==> src/rtl/pg68k_bus_pkg.sv <==
// rtl/pg68k_bus_pkg.sv - shared 68030 bus definitions for the DRAM and fast-RAM decoders
// Purpose: DRAM controller state encoding, SIZ codes and the 32-bit-port
//          byte-lane enable table ({SIZ, A[1:0]} -> lanes, bit 0 = D31:24).
// Ports:   none (package).
package pg68k_bus_pkg;

  typedef enum logic [2:0] {
    ST_IDLE,
    ST_RAS,
    ST_CASW,
    ST_CAS,
    ST_PRE,
    ST_RFC,
    ST_RFR
  } dram_state_t;

  localparam logic [1:0] SIZ_LONG  = 2'b00;
  localparam logic [1:0] SIZ_BYTE  = 2'b01;
  localparam logic [1:0] SIZ_WORD  = 2'b10;
  localparam logic [1:0] SIZ_3BYTE = 2'b11;

  // A 32-bit port takes the lanes from the start offset up to the end of the
  // long word; anything past lane 3 is left for the CPU's next bus cycle.
  function automatic logic [3:0] lane_enables(input logic [1:0] siz, input logic [1:0] a);
    logic [2:0] first;
    logic [2:0] stop;
    logic [3:0] en;
    first = {1'b0, a};
    stop  = first + ((siz == SIZ_LONG) ? 3'd4 : {1'b0, siz});
    for (int i = 0; i < 4; i++) begin
      en[i] = (3'(i) >= first) && (3'(i) < stop);
    end
    return en;
  endfunction

endpackage

==> src/rtl/dramctl_refresh.sv <==
// rtl/dramctl_refresh.sv - free-running refresh timer with a sticky pending flag
// Purpose: counts 0..REFRESH_DIV-1 and raises pend at each wrap; pend stays
//          set until the controller acknowledges with clr. Overlapping wraps
//          while pending collapse into one request.
// Ports:   DRAM_CLK, nRST (async, active-low), clr (refresh taken), pend (refresh due).
module dramctl_refresh #(
  parameter int REFRESH_DIV = 780
) (
  input  logic DRAM_CLK,
  input  logic nRST,
  input  logic clr,
  output logic pend
);

  localparam int CW = (REFRESH_DIV > 1) ? $clog2(REFRESH_DIV) : 1;

  logic [CW-1:0] cnt_q, cnt_d;
  logic          pend_q, pend_d;
  logic          wrap;

  always_comb begin
    wrap   = (cnt_q == CW'(REFRESH_DIV - 1));
    cnt_d  = wrap ? '0 : cnt_q + CW'(1);
    // A wrap coinciding with the acknowledge is a fresh request, so set wins.
    pend_d = wrap | (pend_q & ~clr);
  end

  always_ff @(posedge DRAM_CLK or negedge nRST) begin
    if (!nRST) begin
      cnt_q  <= '0;
      pend_q <= 1'b0;
    end else begin
      cnt_q  <= cnt_d;
      pend_q <= pend_d;
    end
  end

  assign pend = pend_q;

endmodule

==> src/rtl/dramctl.sv <==
// rtl/dramctl.sv - 68030 DRAM bank controller with CAS-before-RAS refresh
// Purpose: sequences RAS/CAS/WE for a 256 MB bank of four 64 MB sides,
//          terminates with a 32-bit DSACK, and interleaves refresh.
// Ports:   DRAM_CLK, nRST (async, active-low); nDRAMSEL, nAS, nDS, RnW, SIZ, ADDR
//          from the CPU side; MA, nRAS[3:0], nCAS[3:0] (lane 0 = D31:24), nWE
//          to the DRAM; DSACK[1:0] active-high to the bus terminator.
module dramctl
  import pg68k_bus_pkg::*;
#(
  parameter int REFRESH_DIV = 780,
  parameter int TRP         = 3,
  parameter int TRAS_REF    = 4
) (
  input  logic        DRAM_CLK,
  input  logic        nRST,
  input  logic        nDRAMSEL,
  input  logic        nAS,
  input  logic        nDS,
  input  logic        RnW,
  input  logic [1:0]  SIZ,
  input  logic [27:0] ADDR,
  output logic [11:0] MA,
  output logic [3:0]  nRAS,
  output logic [3:0]  nCAS,
  output logic        nWE,
  output logic [1:0]  DSACK
);

  dram_state_t state_q, state_d;
  logic        nsel_q, nas_q, nds_q;
  logic [27:0] addr_q, addr_d;
  logic        rnw_q, rnw_d;
  logic [1:0]  siz_q, siz_d;
  logic [7:0]  tcnt_q, tcnt_d;
  logic [11:0] ma_q, ma_d;
  logic [3:0]  nras_q, nras_d;
  logic [3:0]  ncas_q, ncas_d;
  logic        nwe_q, nwe_d;
  logic [1:0]  dsack_q, dsack_d;
  logic        req;
  logic        ref_pend;
  logic        ref_clr;
  logic [3:0]  ras_sel;
  logic [3:0]  lanes;

  dramctl_refresh #(.REFRESH_DIV(REFRESH_DIV)) u_refresh (
    .DRAM_CLK (DRAM_CLK),
    .nRST     (nRST),
    .clr      (ref_clr),
    .pend     (ref_pend)
  );

  assign ref_clr = (state_q == ST_RFC);

  always_comb begin
    state_d = state_q;
    addr_d  = addr_q;
    rnw_d   = rnw_q;
    siz_d   = siz_q;
    req     = ~nsel_q & ~nas_q;

    case (state_q)
      ST_IDLE: begin
        // Track the bus while idle so the values present on the exit edge stick.
        addr_d = ADDR;
        rnw_d  = RnW;
        siz_d  = SIZ;
        if (ref_pend)  state_d = ST_RFC;
        else if (req)  state_d = ST_RAS;
      end
      ST_RAS:  state_d = nas_q ? ST_PRE : ST_CASW;
      ST_CASW: begin
        if (nas_q)               state_d = ST_PRE;
        else if (rnw_q || !nds_q) state_d = ST_CAS;
      end
      ST_CAS:  if (nas_q) state_d = ST_PRE;
      ST_PRE:  if (tcnt_q == 8'(TRP - 1)) state_d = ST_IDLE;
      ST_RFC:  state_d = ST_RFR;
      ST_RFR:  if (tcnt_q == 8'(TRAS_REF - 1)) state_d = ST_PRE;
      default: state_d = ST_IDLE;
    endcase

    // Dwell counter restarts on every state change; only PRE and RFR read it.
    tcnt_d = (state_d == state_q) ? tcnt_q + 8'd1 : 8'd0;
  end

  // Strobes are decoded from the next state into flops so they switch on the
  // same edge as the state register and never glitch.
  always_comb begin
    ras_sel = ~(4'b0001 << addr_d[27:26]);
    lanes   = rnw_d ? 4'hF : lane_enables(siz_d, addr_d[1:0]);
    ma_d    = addr_d[25:14];
    nras_d  = 4'hF;
    ncas_d  = 4'hF;
    nwe_d   = 1'b1;
    dsack_d = 2'b00;
    case (state_d)
      ST_RAS:  nras_d = ras_sel;
      ST_CASW: begin
        nras_d = ras_sel;
        ma_d   = addr_d[13:2];
      end
      ST_CAS: begin
        nras_d  = ras_sel;
        ma_d    = addr_d[13:2];
        ncas_d  = ~lanes;
        nwe_d   = rnw_d;
        dsack_d = 2'b11;
      end
      ST_RFC:  ncas_d = 4'h0;
      ST_RFR: begin
        nras_d = 4'h0;
        ncas_d = 4'h0;
      end
      default: ;
    endcase
  end

  always_ff @(posedge DRAM_CLK or negedge nRST) begin
    if (!nRST) begin
      state_q <= ST_IDLE;
      nsel_q  <= 1'b1;
      nas_q   <= 1'b1;
      nds_q   <= 1'b1;
      addr_q  <= '0;
      rnw_q   <= 1'b1;
      siz_q   <= 2'b00;
      tcnt_q  <= 8'd0;
      ma_q    <= '0;
      nras_q  <= 4'hF;
      ncas_q  <= 4'hF;
      nwe_q   <= 1'b1;
      dsack_q <= 2'b00;
    end else begin
      state_q <= state_d;
      nsel_q  <= nDRAMSEL;
      nas_q   <= nAS;
      nds_q   <= nDS;
      addr_q  <= addr_d;
      rnw_q   <= rnw_d;
      siz_q   <= siz_d;
      tcnt_q  <= tcnt_d;
      ma_q    <= ma_d;
      nras_q  <= nras_d;
      ncas_q  <= ncas_d;
      nwe_q   <= nwe_d;
      dsack_q <= dsack_d;
    end
  end

  assign MA    = ma_q;
  assign nRAS  = nras_q;
  assign nCAS  = ncas_q;
  assign nWE   = nwe_q;
  assign DSACK = dsack_q;

endmodule

==> config.mk <==
export PLATFORM = asap7
export DESIGN_NAME = dramctl
export DESIGN_NICKNAME = d
export VERILOG_FILES = /design/src/rtl/pg68k_bus_pkg.sv /design/src/rtl/dramctl_refresh.sv /design/src/rtl/dramctl.sv
export SDC_FILE = /design/constraint.sdc
export NUM_CORES = 1
export LEC_CHECK = 0
export BUFFER_PORTS_ARGS = -buffer_cell BUFx2_ASAP7_75t_R
export CORE_ASPECT_RATIO = 0.75
export CORE_UTILIZATION = 43
export CORNER = BC
export CTS_BUF_LIST = BUFx16f_ASAP7_75t_R
export DETAILED_ROUTE_END_ITERATION = 8
export PLACE_DENSITY = 0.69
export SLEW_MARGIN = 0
export SYNTH_ARGS = -nofsm -noshare
export SYNTH_HDL_FRONTEND = slang
export SYNTH_SLANG_ARGS = --single-unit
==> constraint.sdc <==
# times in ps, capacitances in fF
create_clock -name DRAM_CLK -period 230 [get_ports DRAM_CLK]
set_input_delay 46 -clock DRAM_CLK [delete_from_list [all_inputs] [get_ports DRAM_CLK]]
set_output_delay 46 -clock DRAM_CLK [all_outputs]
set_load 0.5 [all_outputs]
[Yosys cells after proc, flatten, opt, wreduce, memory -nomap -nowiden]
Index checks and enable logic that the tools add are counted.
Storage, ports and cells
  register bits: 79
  input bits: 36
  output and inout bits: 23
Cells by class
  add/sub/neg operators: 3
  $lt $le $gt $ge: 7
  equal/unequal tests: 15
  shift-type cells: 1
  mux-type cells: 21
  bitwise operators: 8
  reduce and logical (&&, ||, !) cells: 10
Operator list (count)
  28-bit two-way mux: 1
  3-bit two-way mux: 9
  3-bit one-hot mux with 7 select lines: 1
  8-bit by 2-bit == test with 1-bit output (second input constant): 2
  4-bit one-hot mux with 2 select lines: 2
  3-bit == test (second input constant): 5
  3-bit by 2-bit == test with 1-bit output (second input constant): 4
  12-bit two-way mux: 1
  10-bit by 1-bit adder with 10-bit output (second input constant): 1
  10-bit == test (second input constant): 1
  10-bit two-way mux: 1
  8-bit by 1-bit adder with 8-bit output (second input constant): 1
  8-bit two-way mux: 1
  4-bit inverter: 2
  3-bit by 1-bit == test with 1-bit output (second input constant): 2
  1-bit by 3-bit < comparator with 1-bit output (first input constant): 2
  2-bit by 3-bit < comparator with 1-bit output (first input constant): 2
  1-bit by 2-bit greater-or-equal comparator with 1-bit output (first input constant): 2
  2-bit two-way mux: 2
  4-bit two-way mux: 1
  2-bit OR reduction: 2
  1-bit by 2-bit left shift with 4-bit output (first input constant): 1
  2-bit by 3-bit adder with 3-bit output: 1
  3-bit == test: 1
  11 further kinds: 17

[Logic depth before layout (Yosys ltp)]
Gate-level depths: netlist of the first run.
  word-level depth: 10
  depth in mapped cells: 8
  depth with buffers taken out: 6

[Cells and area by module]
Synthesis of the first run repeated with hierarchy kept, for this count alone.
Unflattened totals
  cells, all modules: 363
  area total of the unflattened synthesis: 55.346 um^2
By module, submodules not included
  dramctl: instances 1, cells an instance 312, area each 46.787 um^2, sequential area each 25.398 um^2
  dramctl_refresh: instances 1, cells an instance 51, area each 8.558 um^2, sequential area each 4.170 um^2

[Least setup slack after synthesis of the first run]
OpenSTA, ideal clock, no wires.
  path kind: flip-flop to flip-flop
  from: register u_refresh.cnt_q[0]
  to: register u_refresh.cnt_q[8]
  arrival time: 180.9 ps
  setup slack: 34.5 ps
  stages on the path, launching flop included: 6
  buffers on the path: 0
  path through: DFFASRHQNx1 > OR5x1 > OR3x1 > OR2x2 > XOR2x2 > AND2x2
On the way
  longest elaborated chain between the ends: 2
  elaborated cells on any way between the ends: 3
  those cells by class: add/sub: 1; eq/ne: 1; mux: 1
Ends and longest elaborated chain
  start: declaration: RTL line dramctl_refresh.sv:17  | logic [CW-1:0] cnt_q, cnt_d;
  start signal: assignment: RTL line dramctl_refresh.sv:33  | cnt_q <= cnt_d;
  10-bit by 1-bit adder with 10-bit output or 10-bit == test (tied branches): RTL line dramctl_refresh.sv:23, dramctl_refresh.sv:22
  10-bit two-way mux (*): RTL line dramctl_refresh.sv:23  | cnt_d = wrap ? '0 : cnt_q + CW'(1);
  via u_refresh.cnt_d[8]: RTL line dramctl_refresh.sv:17
Mark *: on every way through the listed nets, which the timed path passes. The rest lies on a longest branch.

[Worst setup path after layout of the first run]
  from: register state_q[1]
  to: register tcnt_q[6]
On the way
  longest elaborated chain between the ends: 5
  elaborated cells on any way between the ends: 17
  those cells by class: eq/ne: 7; mux: 9; reduce/logical: 1
Ends and longest elaborated chain
  start: declaration: RTL line dramctl.sv:29  | dram_state_t state_q, state_d;
  start signal: assignment: RTL line dramctl.sv:135  | state_q <= state_d;
  3-bit two-way mux, on equally long branches: RTL line dramctl.sv:74, dramctl.sv:69
  3-bit two-way mux, on equally long branches: RTL line dramctl.sv:73, dramctl.sv:68
  3-bit one-hot mux with 7 select lines (*): RTL line dramctl.sv:62  | case (state_q)
  via state_d[1]: RTL line dramctl.sv:29
  3-bit == test (*): RTL line dramctl.sv:84  | tcnt_d = (state_d == state_q) ? tcnt_q + 8'd1 : 8'd0;
  8-bit two-way mux (*): RTL line dramctl.sv:84
  via tcnt_d[6]: RTL line dramctl.sv:34  | logic [7:0] tcnt_q, tcnt_d;
  end signal: assignment: RTL line dramctl.sv:142  | tcnt_q <= tcnt_d;
  end: declaration: RTL line dramctl.sv:34
Marks and branches as above.

==> summary.md, run 1 <==
| Metric | Value |
|---|---|
| Via count | `3,269` |
| Placed inst area | `61.85 um2` |
| Htree depth | `3` |
| Die W | `14.73 um` |
| Startpoint Class | `flop` |
| Core ar. | `119.9 um2` |
| WP data arrival | `231 ps` |
| Ys async rst share | `100.0%` |
| Grt ovf | `0` |
| Drt first pass iters | `3` |
| Top sig layer | `M5` |
| Ports | `59` |
| Skew-Pair Late Insertion Delay | `37 ps` |
| Max Slew Vio Count | `0` |
| Hold_ws | `8.456 ps` |
| Clock root buffer | `BUFx16f` |
| Final non-filler cell area | `about 65 um2` |
| Post-Route WL | `879 um` |
| Max-cap violations | `0` |
| Peak supply drop | `slightly above 10,000 uV` |
| Post-synthesis cell area | `52.27 um2` |
| Unique masters post-synth | `33` |
| PwrDens | `38,830 mW/mm2` |
| Cells after Synth | `318` |
| Skew final | `2.891 ps` |
| Hold_buf cts | `0` |
| Leakage power | `31.79 nW` |
| CP max FO | `8` |
| Vias in the first global route | `3,176` |
| Warnings from Yosys | `1` |
| Hold Fails Final Rpt | `0` |
| Full die area | `170.1 um2` |
| Routed wl M4 | `~83 um` |
| Clk slew on worst S/H paths | `9 ps` |
| Starting Density | `43.59%` |
| Starting DRT DRC Count | `a little under 90` |
| Total power | `2.532 mW` |
| Share of cells above drive strength 1 | `38.06%` |
| Total CTS buffers | `9` |
| Overall die height | `11.55 um` |
| Setup TNS | `0 ps` |
| Non-filler cells, final | `535` |
| Setup CP Type | `flop to flop` |
| Top FF cell, synth | `DFFASRHQNx1` |
| HP Class | `input port to flop` |
| Crit path time final | `209.1 ps` |
| Mean Syn Cell Area | `0.1644 um2` |
| GPL Wtd Cong | `around 0.53` |
| Status | `finished clean` |
| M2 Wirelength | `336 um` |
| # setup viols final | `0` |
| Top cell type's share of synthesized area | `56.57%` |
| Hpwl dp | `roughly 660 um` |
| Layout Nets | `approximately 500` |
| DR WL/cell | `1.643 um` |
| Port Buf Inserts | `58` |
| Largest net degree at the start of global routing | `47` |
| DRC | `0` |
| CTS Sinks | `78` |
| Placed cell count | `520` |
| Post-CTS setup buffers | `0` |
| Worst Tran Pin Value | `142.8 ps` |
| CTS tree | `built` |
| Register bit total from synthesis | `between 70 and 80` |
| Top cells by area, synth | `DFFASRHQNx1, OA21x2, NAND2x1, AO21x1, INVx1` |
| GRT Util Overall | `6.735%` |
| Max Clk Rate | `4782 MHz` |
| Final period util | `90.92%` |
| Cell Rows | `35` |
| CP Capture Type | `flop` |
| PostCTS Resize Cnt | `0` |
| Max Buffers Root-to-Sink | `2` |
| RSZ-0062 raised after global routing | `no` |
| Largest area contributor in the netlist | `DFFASRHQNx1` |
| Reg-to-reg slack, setup | `about 21 ps` |
| # diodes | `0` |
| Relative slew slack | `55.36%` |
| Register area share after synthesis | `a little under three fifths` |
| Residual antenna-violating net count after detailed routing | `0` |
| Via/cell ratio | `6.110` |
| CP required | `252 ps` |
| Area growth syn-to-layout | `24.74%` |
| First-pass GRT wire length | `1471 um` |
| M3 wire len | `419 um` |
[registers in the layout, summed over array words and instances, names as in the netlist]
name	cells
DSACK	1
MA	12
addr_q	28
nCAS	4
nRAS	4
nWE	1
nas_q	1
nds_q	1
nsel_q	1
rnw_q	1
siz_q	2
state_q	3
tcnt_q	8
u_refresh.cnt_q	10
u_refresh.pend	1
[critical path, cell delays in order, from the launching register on]
cell         delay, ps
DFFASRHQNx1         57
BUFx3               26
XOR2x2              25
AND2x2              16
AO21x1              17
OA221x2             27
AND3x2              24
[stage by stage]
step | worst slack, ps | util (%)
floorplan | 34.45 | -
global placement | 25.87 | 51.57
detailed placement | 24.27 | 51.57
CTS | 21.21 | 54.37
global route | 16.05 | 54.37
finish | 20.89 | 54.37
[cell usage after synthesis, types with 2 or more instances]
master	number
OAI21x1	6
BUFx6f	3
AND2x4	4
AO31x2	2
DFFASRHQNx1	78
AND3x2	5
NOR2x1	8
XOR2x2	8
OR2x2	10
AND5x1	2
AND2x2	6
OR3x1	5
BUFx3	3
BUFx2	10
NAND2x1	41
AO21x1	23
AND3x1	5
OR4x1	2
NAND3x1	2
NOR3x1	2
OA211x2	4
INVx2	3
OA21x2	45
INVx1	32
[cell families (layout without fill, tap and decap cells)]
family,Yosys count,in the layout,share of synthesized area [%]
XOR/XNOR,8,8,2.455
other,1,78,0.08368
AND/OR/NAND/NOR,95,95,17.68
AO/OA/AOI/OAI,85,85,17.46
flip-flops,78,78,56.57
buffers and inverters,51,121,5.746
[worst paths after layout]
| kind | from | endpoint | depth (start not counted) |
|---|---|---|---|
| worst max-delay path | state_q[1] | tcnt_q[6] | 6 |
| worst min-delay path | nDS | nds_q | 1 |
| min in group asynchronous | nRST | siz_q[1] | 1 |
| max in group asynchronous | nRST | MA[7] | 2 |
| worst max register to register | state_q[1] | tcnt_q[6] | 6 |
| worst min register to register | addr_q[10] | addr_q[10] | 2 |
[placed cells by master (no fill, tap or decap), types with 2 or more instances in the layout]
cell type    count
DFFASRHQNx1     78
TIEHIx1         78
BUFx2           58
OA21x2          45
NAND2x1         41
INVx1           32
AO21x1          23
OR2x2           10
BUFx16f          9
BUFx3            9
NOR2x1           8
XOR2x2           8
AND2x2           6
OAI21x1          6
AND3x1           5
INVx2            5
OR3x1            5
AND3x2           5
AND2x4           4
OA211x2          4
BUFx6f           4
AND5x1           2
NOR3x1           2
NAND3x1          2
AO31x2           2
OR4x1            2
INVx4            2
[area by class of cell]
type                       count  area (um2)
fill                         585       54.72
clock buffer                   9       2.887
tap                           70       2.041
tie                           78       3.412
sequential                    78       29.57
inverter                      35       1.575
multi-input combinational    188       19.65
clock inverter                 6      0.4666
timing repair buffer          71       5.599
[report_power, final]
part | internal, mW | switching, mW | total (mW)
Clock | 0.368 | 0.223 | 0.590
Sequential | 0.757 | 0.0878 | 0.845
Combinational | 0.562 | 0.535 | 1.10
Total | 1.69 | 0.845 | 2.53
[metal layers]
metal / vias to the layer above / GRT usage (%)
M1: 1243 / -
M2: 1818 / 15.28
M3: 160 / 12.77
M4: 48 / 2.593
M5: 0 / 2.773
M6: 0 / 0
M7: - / 0
Power figures use the tool's default switching activity.
==> inputs of run 2 (changes only) <==
- SETUP_SLACK_MARGIN: unset -> 40.0
- SYNTH_HIERARCHICAL: unset -> 1
- SYNTH_MINIMUM_KEEP_SIZE: unset -> 0
==> run 2 against run 1 <==
- clock-buffer cell count unchanged
- clock skew increased by 0.66 ps
- design area increased by 8.0%
- hold slack got worse by 0.32 ps
- combinational power about the same
==> summary.md, run 2 <==
| Metric | Value |
|---|---|
| Top FF cell, synth | `DFFASRHQNx1` |
| Grt ovf | `0` |
| Top reg by flops | `addr_q` |
| Synth top cells by count | `DFFASRHQNx1, INVx1, NAND2x1` |
| Worst setup path startpoint | `tcnt_q[3]` |
| GRT Util Overall | `7.162%` |
| Worst Tran Pin Value | `approximately 130 ps` |
| DRC | `0` |
| # diodes | `0` |
| Switching Share | `33.92%` |
| Number of flip-flops in the largest register | `28` |
| Combinational fraction of design power | `43.2%` |
| WP data arrival | `roughly 210 ps` |
| Ports | `just under 60` |
| Skew final | `3.553 ps` |
| Clock root buffer | `BUFx16f` |
| Top cell type's share of synthesized area | `53.42%` |
| RSZ-0062 raised after global routing | `yes` |
| Residual antenna-violating net count after detailed routing | `0` |
| Hold_ws | `approximately 8.1 ps` |
| Htree depth | `3` |
| Sequential share of power | `between 30% and 40%` |
| Top cells by area, synth | `DFFASRHQNx1, NAND2x1, OA21x2, INVx1, AO21x1` |
| Layout Nets | `560` |
| Crit path time final | `190.7 ps` |
| Worst R2R Start | `tcnt_q[3]` |
| Setup CP Type | `flop to flop` |
| Max Clk Rate | `5244 MHz` |
| CP max FO | `4` |
| First-pass GRT wire length | `around 1600 um` |
| Peak supply drop | `9904 uV` |
| Area growth syn-to-layout | `27.19%` |
| Core ar. | `127.0 um2` |
| # setup viols final | `0` |
| Cell Rows | `36` |
| Share of cells above drive strength 1 | `35.92%` |
| Hold_buf cts | `0` |
| CTS Sinks | `between 70 and 80` |
| Max Buffers Root-to-Sink | `2` |
| Startpoint Class | `flop` |
| Commonest non-fill, non-tap cells in the layout | `DFFASRHQNx1, TIEHIx1, BUFx2` |
| Drt first pass iters | `4` |
| Full die area | `between 150 and 200 um2` |
| Starting Density | `43.57%` |
| Psw | `0.8745 mW` |
| Hpwl dp | `712 um` |
| DR WL/cell | `1.674 um` |
| Reg2Reg Depth | `5` |
| PwrDens | `36,630 mW/mm2` |
| Vias in the first global route | `about 3,500` |
| Post-Route WL | `1006 um` |
| # fillers | `about 620` |
| GPL Wtd Cong | `0.5086` |
| Setup TNS | `0 ps` |
| R2r endpoint | `tcnt_q[7]` |
| Largest net degree at the start of global routing | `52` |
| Cells after Synth | `363` |
| CP required | `252 ps` |
| Overall die height | `11.83 um` |
| Clock power frac | `23.7%` |
| Max Slew Vio Count | `0` |
| Relative slew slack | `58.27%` |
| Register bit total from synthesis | `slightly below 80` |
| Die W | `15.10 um` |
| Count leader, synth | `DFFASRHQNx1` |
| Register area share after synthesis | `between 50 and 60%` |
| Unique masters post-synth | `38` |
| Warnings from Yosys | `33` |
| CTS tree | `built` |
| Post-synthesis cell area | `55.35 um2` |
| Leakage power | `roughly 37 nW` |
| Skew-Pair Late Insertion Delay | `38 ps` |
| Max-cap violations | `0` |
| Final period util | `82.91%` |
| Ys async rst share | `100.0%` |
| Reg-to-reg slack, setup | `a little under 40 ps` |
| Crit path to | `tcnt_q[7]` |
| Hold Fails Final Rpt | `0` |
| HP Class | `input port to flop` |
| Status | `finished clean` |
| Largest area contributor in the netlist | `DFFASRHQNx1` |
| Clk slew on worst S/H paths | `slightly above 9 ps` |
| Mean Syn Cell Area | `0.1525 um2` |
| Starting DRT DRC Count | `105` |
| Via count | `3,716` |
| CP Capture Type | `flop` |
| Port Buf Inserts | `58` |
| Via/cell ratio | `6.183` |
| Internal power | `1.704 mW` |
| Total CTS buffers | `9` |
[run 2: changes by cell type in the layout (fill, tap and decap cells not counted), sizes merged, moves of 3 or more]
cell   previous run  this run
BUF              80       102
INV              41        60
OR3               5        19
OA21             45        32
AOI21             0         7
AO21             24        28
OR4               2         6
AND4              1         4
[run 2: cells by family (layout without fill, tap and decap cells)]
| group | after synthesis | count (layout) | synth area share, % |
|---|---|---|---|
| buffers and inverters | 73 | 163 | 7.561 |
| flip-flops | 78 | 78 | 53.42 |
| AND/OR/NAND/NOR | 116 | 116 | 19.97 |
| other | 2 | 78 | 0.1581 |
| XOR/XNOR | 8 | 8 | 2.318 |
| AO/OA/AOI/OAI | 86 | 86 | 16.57 |
[run 2: timing repair]
| action | in CTS | in global routing |
|---|---|---|
| setup buffers | 15 | 8 |
| pin swaps | 2 | 4 |
| endpoints found under the hold margin | 0 | 0 |
| setup endpoints to repair | 50 | 16 |
| resized for setup | 0 | 7 |
[run 2: how the worst min path moves through the flow]
| stage | from | depth (start not counted) | slack [ps] | to |
|---|---|---|---|---|
| floorplan | nRST | 0 | 20 | nCAS[0] |
| global placement | u_refresh/pend | 1 | 38 | u_refresh/pend |
| detailed placement | u_refresh/pend | 1 | 39 | u_refresh/pend |
| CTS | nDS | 1 | 7 | nds_q |
| global route | nDRAMSEL | 1 | 7 | nsel_q |
| finish | nAS | 1 | 8 | nas_q |
[run 2: metrics by stage]
| step | area (um2) | cells | util [%] | setup WS [ps] | total power, mW |
|---|---|---|---|---|---|
| 6_report | 70.39 | 601 | 55.42 | 39.30 | 2.578 |
| 5_1_grt | 70.39 | 601 | 55.42 | 36.83 | 2.659 |
| 4_1_cts | 69.40 | 593 | 54.64 | 41.01 | 2.545 |
| 3_5_place_dp | 64.34 | 562 | 50.65 | 24.27 | 1.866 |
| 3_3_place_gp | 64.34 | 562 | 50.65 | 28.05 | 1.854 |
| 2_1_floorplan | 58.67 | 439 | - | 40.87 | 1.725 |
[run 2: worst max-delay path, cell delays in order (launching register included)]
cell and delay (ps):
DFFASRHQNx1 46, OR4x1 34, OR2x2 24, OR3x1 26
XOR2x2 25, OA211x2 19
[run 2: cell type report]
class / instances / area (um2) / share of cell area (%)
clock buffer: 9 / 2.887 / 4.101
clock inverter: 7 / 0.8019 / 1.139
inverter: 54 / 2.362 / 3.355
multi-input combinational: 210 / 21.68 / 30.80
sequential: 78 / 29.57 / 42.00
tap: 72 / 2.100 / 2.983
tie: 78 / 3.412 / 4.847
timing repair buffer: 93 / 7.582 / 10.77
[run 2: power groups by stage]
| stage | registers, mW | logic [mW] | clock network [mW] |
|---|---|---|---|
| 2_1_floorplan | 0.852 | 0.873 | 0 |
| 3_3_place_gp | 0.878 | 0.976 | 0 |
| 3_5_place_dp | 0.878 | 0.987 | 0 |
| 4_1_cts | 0.852 | 1.07 | 0.618 |
| 5_1_grt | 0.861 | 1.17 | 0.631 |
| 6_report | 0.852 | 1.11 | 0.612 |
[run 2: layer usage]
| metal | vias up | GRT usage [%] | wire length, um |
|---|---|---|---|
| M1 | 1425 | - | - |
| M7 | - | 0 | 0 |
| M6 | 0 | 0 | 0 |
| M5 | 0 | 2.252 | 45 |
| M3 | 219 | 13.40 | 475 |
| M2 | 2020 | 16.60 | 373 |
| M4 | 52 | 3.141 | 111 |
==> inputs of run 3 (changes only) <==
- ABC_AREA: unset -> 1
- PLACE_DENSITY: 0.69 -> 0.71
- clock period: 230 -> 170 ps (I/O delays scaled with it)
==> run 3 against run 2 <==
- the flow now finishes with violations (negative setup slack)
- cell count grew 18%
- critical endpoint is now tcnt_q[5]
- register-to-register slack got worse by 65 ps
- combinational power increased to 2.5 times the previous value
==> summary.md, run 3 <==
| Metric | Value |
|---|---|
| Commonest non-fill, non-tap cell in the layout | `BUFx3` |
| Top cells by area, synth | `DFFASRHQNx1, NAND2x1, NOR2x1, AO21x1, NOR2x2` |
| # setup viols final | `44` |
| Mean Syn Cell Area | `roughly 0.15 um2` |
| Post-Route WL | `1113 um` |
| R2r endpoint | `tcnt_q[5]` |
| Vias in the first global route | `3,916` |
| # diodes | `0` |
| Relative slew slack | `86.11%` |
| Max Slew Vio Count | `0` |
| Worst Tran Pin Value | `between 40 and 50 ps` |
| Violated checks | `negative setup slack` |
| Clock power frac | `roughly 18%` |
| Max Buffers Root-to-Sink | `2` |
| Largest area contributor in the netlist | `DFFASRHQNx1` |
| GRT Util Overall | `about 7.8%` |
| Top reg by flops | `addr_q` |
| Skew final | `3.460 ps` |
| WP data arrival | `218 ps` |
| Drt first pass iters | `3` |
| Sequential share of power | `23.9%` |
| PwrDens | `55,850 mW/mm2` |
| Worst setup path startpoint | `state_q[0]` |
| Ys async rst share | `100.0%` |
| Register bit total from synthesis | `78` |
| Port Buf Inserts | `58` |
| CP Capture Type | `flop` |
| Startpoint Class | `flop` |
| Internal power | `2.972 mW` |
| Ports | `59` |
| Number of flip-flops in the largest register | `28` |
| Final non-filler cell area | `85.26 um2` |
| Starting DRT DRC Count | `50` |
| Reg2Reg Depth | `10` |
| Full die area | `187.4 um2` |
| Reg-to-reg slack, setup | `-26 ps` |
| Die W | `15.48 um` |
| Via count | `3,986` |
| Commonest non-fill, non-tap cells in the layout | `BUFx3, DFFASRHQNx1, TIEHIx1` |
| Status | `finished with violations` |
| Overall die height | `12.11 um` |
| Hpwl dp | `814.6 um` |
| Starting Density | `43.60%` |
| Worst R2R Start | `state_q[0]` |
| Peak supply drop | `15,560 uV` |
| Hold_ws | `6.921 ps` |
| Post-synthesis cell area | `approximately 60 um2` |
| Top cell type's share of synthesized area | `50.49%` |
| Max Clk Rate | `around 5000 MHz` |
| CTS tree | `built` |
| CP required | `192 ps` |
| Psw | `1.790 mW` |
| Clk slew on worst S/H paths | `10 ps` |
| Crit path time final | `196.1 ps` |
| Max-cap violations | `0` |
| Unique masters post-synth | `33` |
| CP max FO | `4` |
| Setup CP Type | `flop to flop` |
| Clock root buffer | `BUFx16f` |
| Switching Share | `37.59%` |
| Residual antenna-violating net count after detailed routing | `0` |
| Combinational fraction of design power | `58.3%` |
| Synth top cells by count | `DFFASRHQNx1, INVx1, NAND2x1` |
| Cells after Synth | `~380` |
| Grt ovf | `0` |
| Placed inst area | `74.88 um2` |
| Total CTS buffers | `9` |
| HP Class | `input port to flop` |
| Layout Nets | `665` |
| Final Core Density | `63.48%` |
| Via/cell ratio | `5.630` |
| Cell Rows | `37` |
| GPL Wtd Cong | `0.5731` |
| Skew-Pair Late Insertion Delay | `between 30 and 40 ps` |
| Htree depth | `3` |
| Crit path to | `tcnt_q[5]` |
| RSZ-0062 raised after global routing | `yes` |
| Core ar. | `134.3 um2` |
| Final period util | `115.4%` |
| Hold Fails Final Rpt | `0` |
| Leakage power | `roughly 50 nW` |
| DRC | `0` |
| Top FF cell, synth | `DFFASRHQNx1` |
| Area growth syn-to-layout | `45.58%` |
| Count leader, synth | `DFFASRHQNx1` |
| CTS Sinks | `78` |
| DR WL/cell | `~1.6 um` |
| Warnings from Yosys | `33` |
| Share of cells above drive strength 1 | `47.79%` |
| Setup ws final | `-26.12 ps` |
| Largest net degree at the start of global routing | `21` |
| Total power | `4.762 mW` |
| First-pass GRT wire length | `approximately 1900 um` |
| Register area share after synthesis | `between 50% and 60%` |
-- run 3: cell count changes in the layout (fill, tap and decap cells not counted), sizes merged, moves of 4 or more --
cell	delta
BUF	+75
OR3	-19
NAND3	+5
INV	+10
AO21	+15
OR4	-6
NOR2	+50
OA211	-6
OAI21	+9
NAND2	+11
AND4	-4
OA21	-30
OR2	-10
AND2	+9
-- run 3: logic make-up after synthesis --
family	count (synthesis)	synth area share, %
buf+inv	74	6.871
xor+xnor	12	3.311
flops	78	50.49
simple gates	145	26.31
compound gates	73	12.87
other cells	2	0.1494
-- run 3: worst min path at each step --
stage                     startpoint       to  slack [ps]  cells past startpoint
final                            nDS    nds_q           7                      2
after global routing             nAS    nas_q           6                      2
after CTS                        nAS    nas_q           5                      2
after detailed placement         nAS    nas_q          35                      1
after global placement           nAS    nas_q          35                      1
after floorplan                 nRST  nCAS[0]           8                      0
-- run 3: worst max-delay path: stages (launching register included) --
cell         delay [ps]
DFFASRHQNx1          51
BUFx3                19
AND2x4               15
NAND2x2              13
NOR2x2               13
NOR2x2               12
AOI21x1              11
NOR2x2               10
NAND2x2              10
BUFx6f               17
NOR2x2                7
-- run 3: repair_timing --
| item | CTS | global route |
|---|---|---|
| hold buffers | 4 | 0 |
| setup buffers | 21 | 11 |
| setup endpoints to repair | 96 | 96 |
| hold endpoints to repair | 5 | 0 |
| pin swaps | 25 | 14 |
| gates cloned | 5 | 0 |
| resized for setup | 68 | 13 |
-- run 3: metrics by stage --
step / std cells / setup WS [ps] / setup TNS, ps
3_3_place_gp: 651 / -21.83 / -571.2
3_5_place_dp: 651 / -25.76 / -692.9
2_1_floorplan: 460 / -29.53 / -769.1
5_1_grt: 708 / -31.15 / -930.7
6_report: 708 / -26.12 / -693.5
4_1_cts: 697 / -25.60 / -647.4
-- run 3: area by class of cell --
type                       count  area (um2)
clock buffer                   9       2.887
clock inverter                 7      0.9040
fill                         637       49.06
inverter                      64       3.091
multi-input combinational    230       26.73
sequential                    78       29.57
tap                           74       2.158
tie                           78       3.412
timing repair buffer         168       16.52
-- run 3: power groups by stage --
| stage | registers [mW] | logic, mW | clock network [mW] |
|---|---|---|---|
| floorplan | 1.13 | 1.58 | 0 |
| global placement | 1.13 | 2.22 | 0 |
| detailed placement | 1.13 | 2.25 | 0 |
| CTS | 1.13 | 2.68 | 0.854 |
| global route | 1.15 | 2.89 | 0.873 |
| finish | 1.14 | 2.78 | 0.847 |
-- run 3: per-layer routing --
layer	track usage [%]	vias to the layer above	wire length, um
M7	0	-	0
M6	0	0	0
M5	1.870	0	26
M4	3.308	25	104
M3	15.17	190	545
M2	18.18	2192	436
M1	-	1579	-
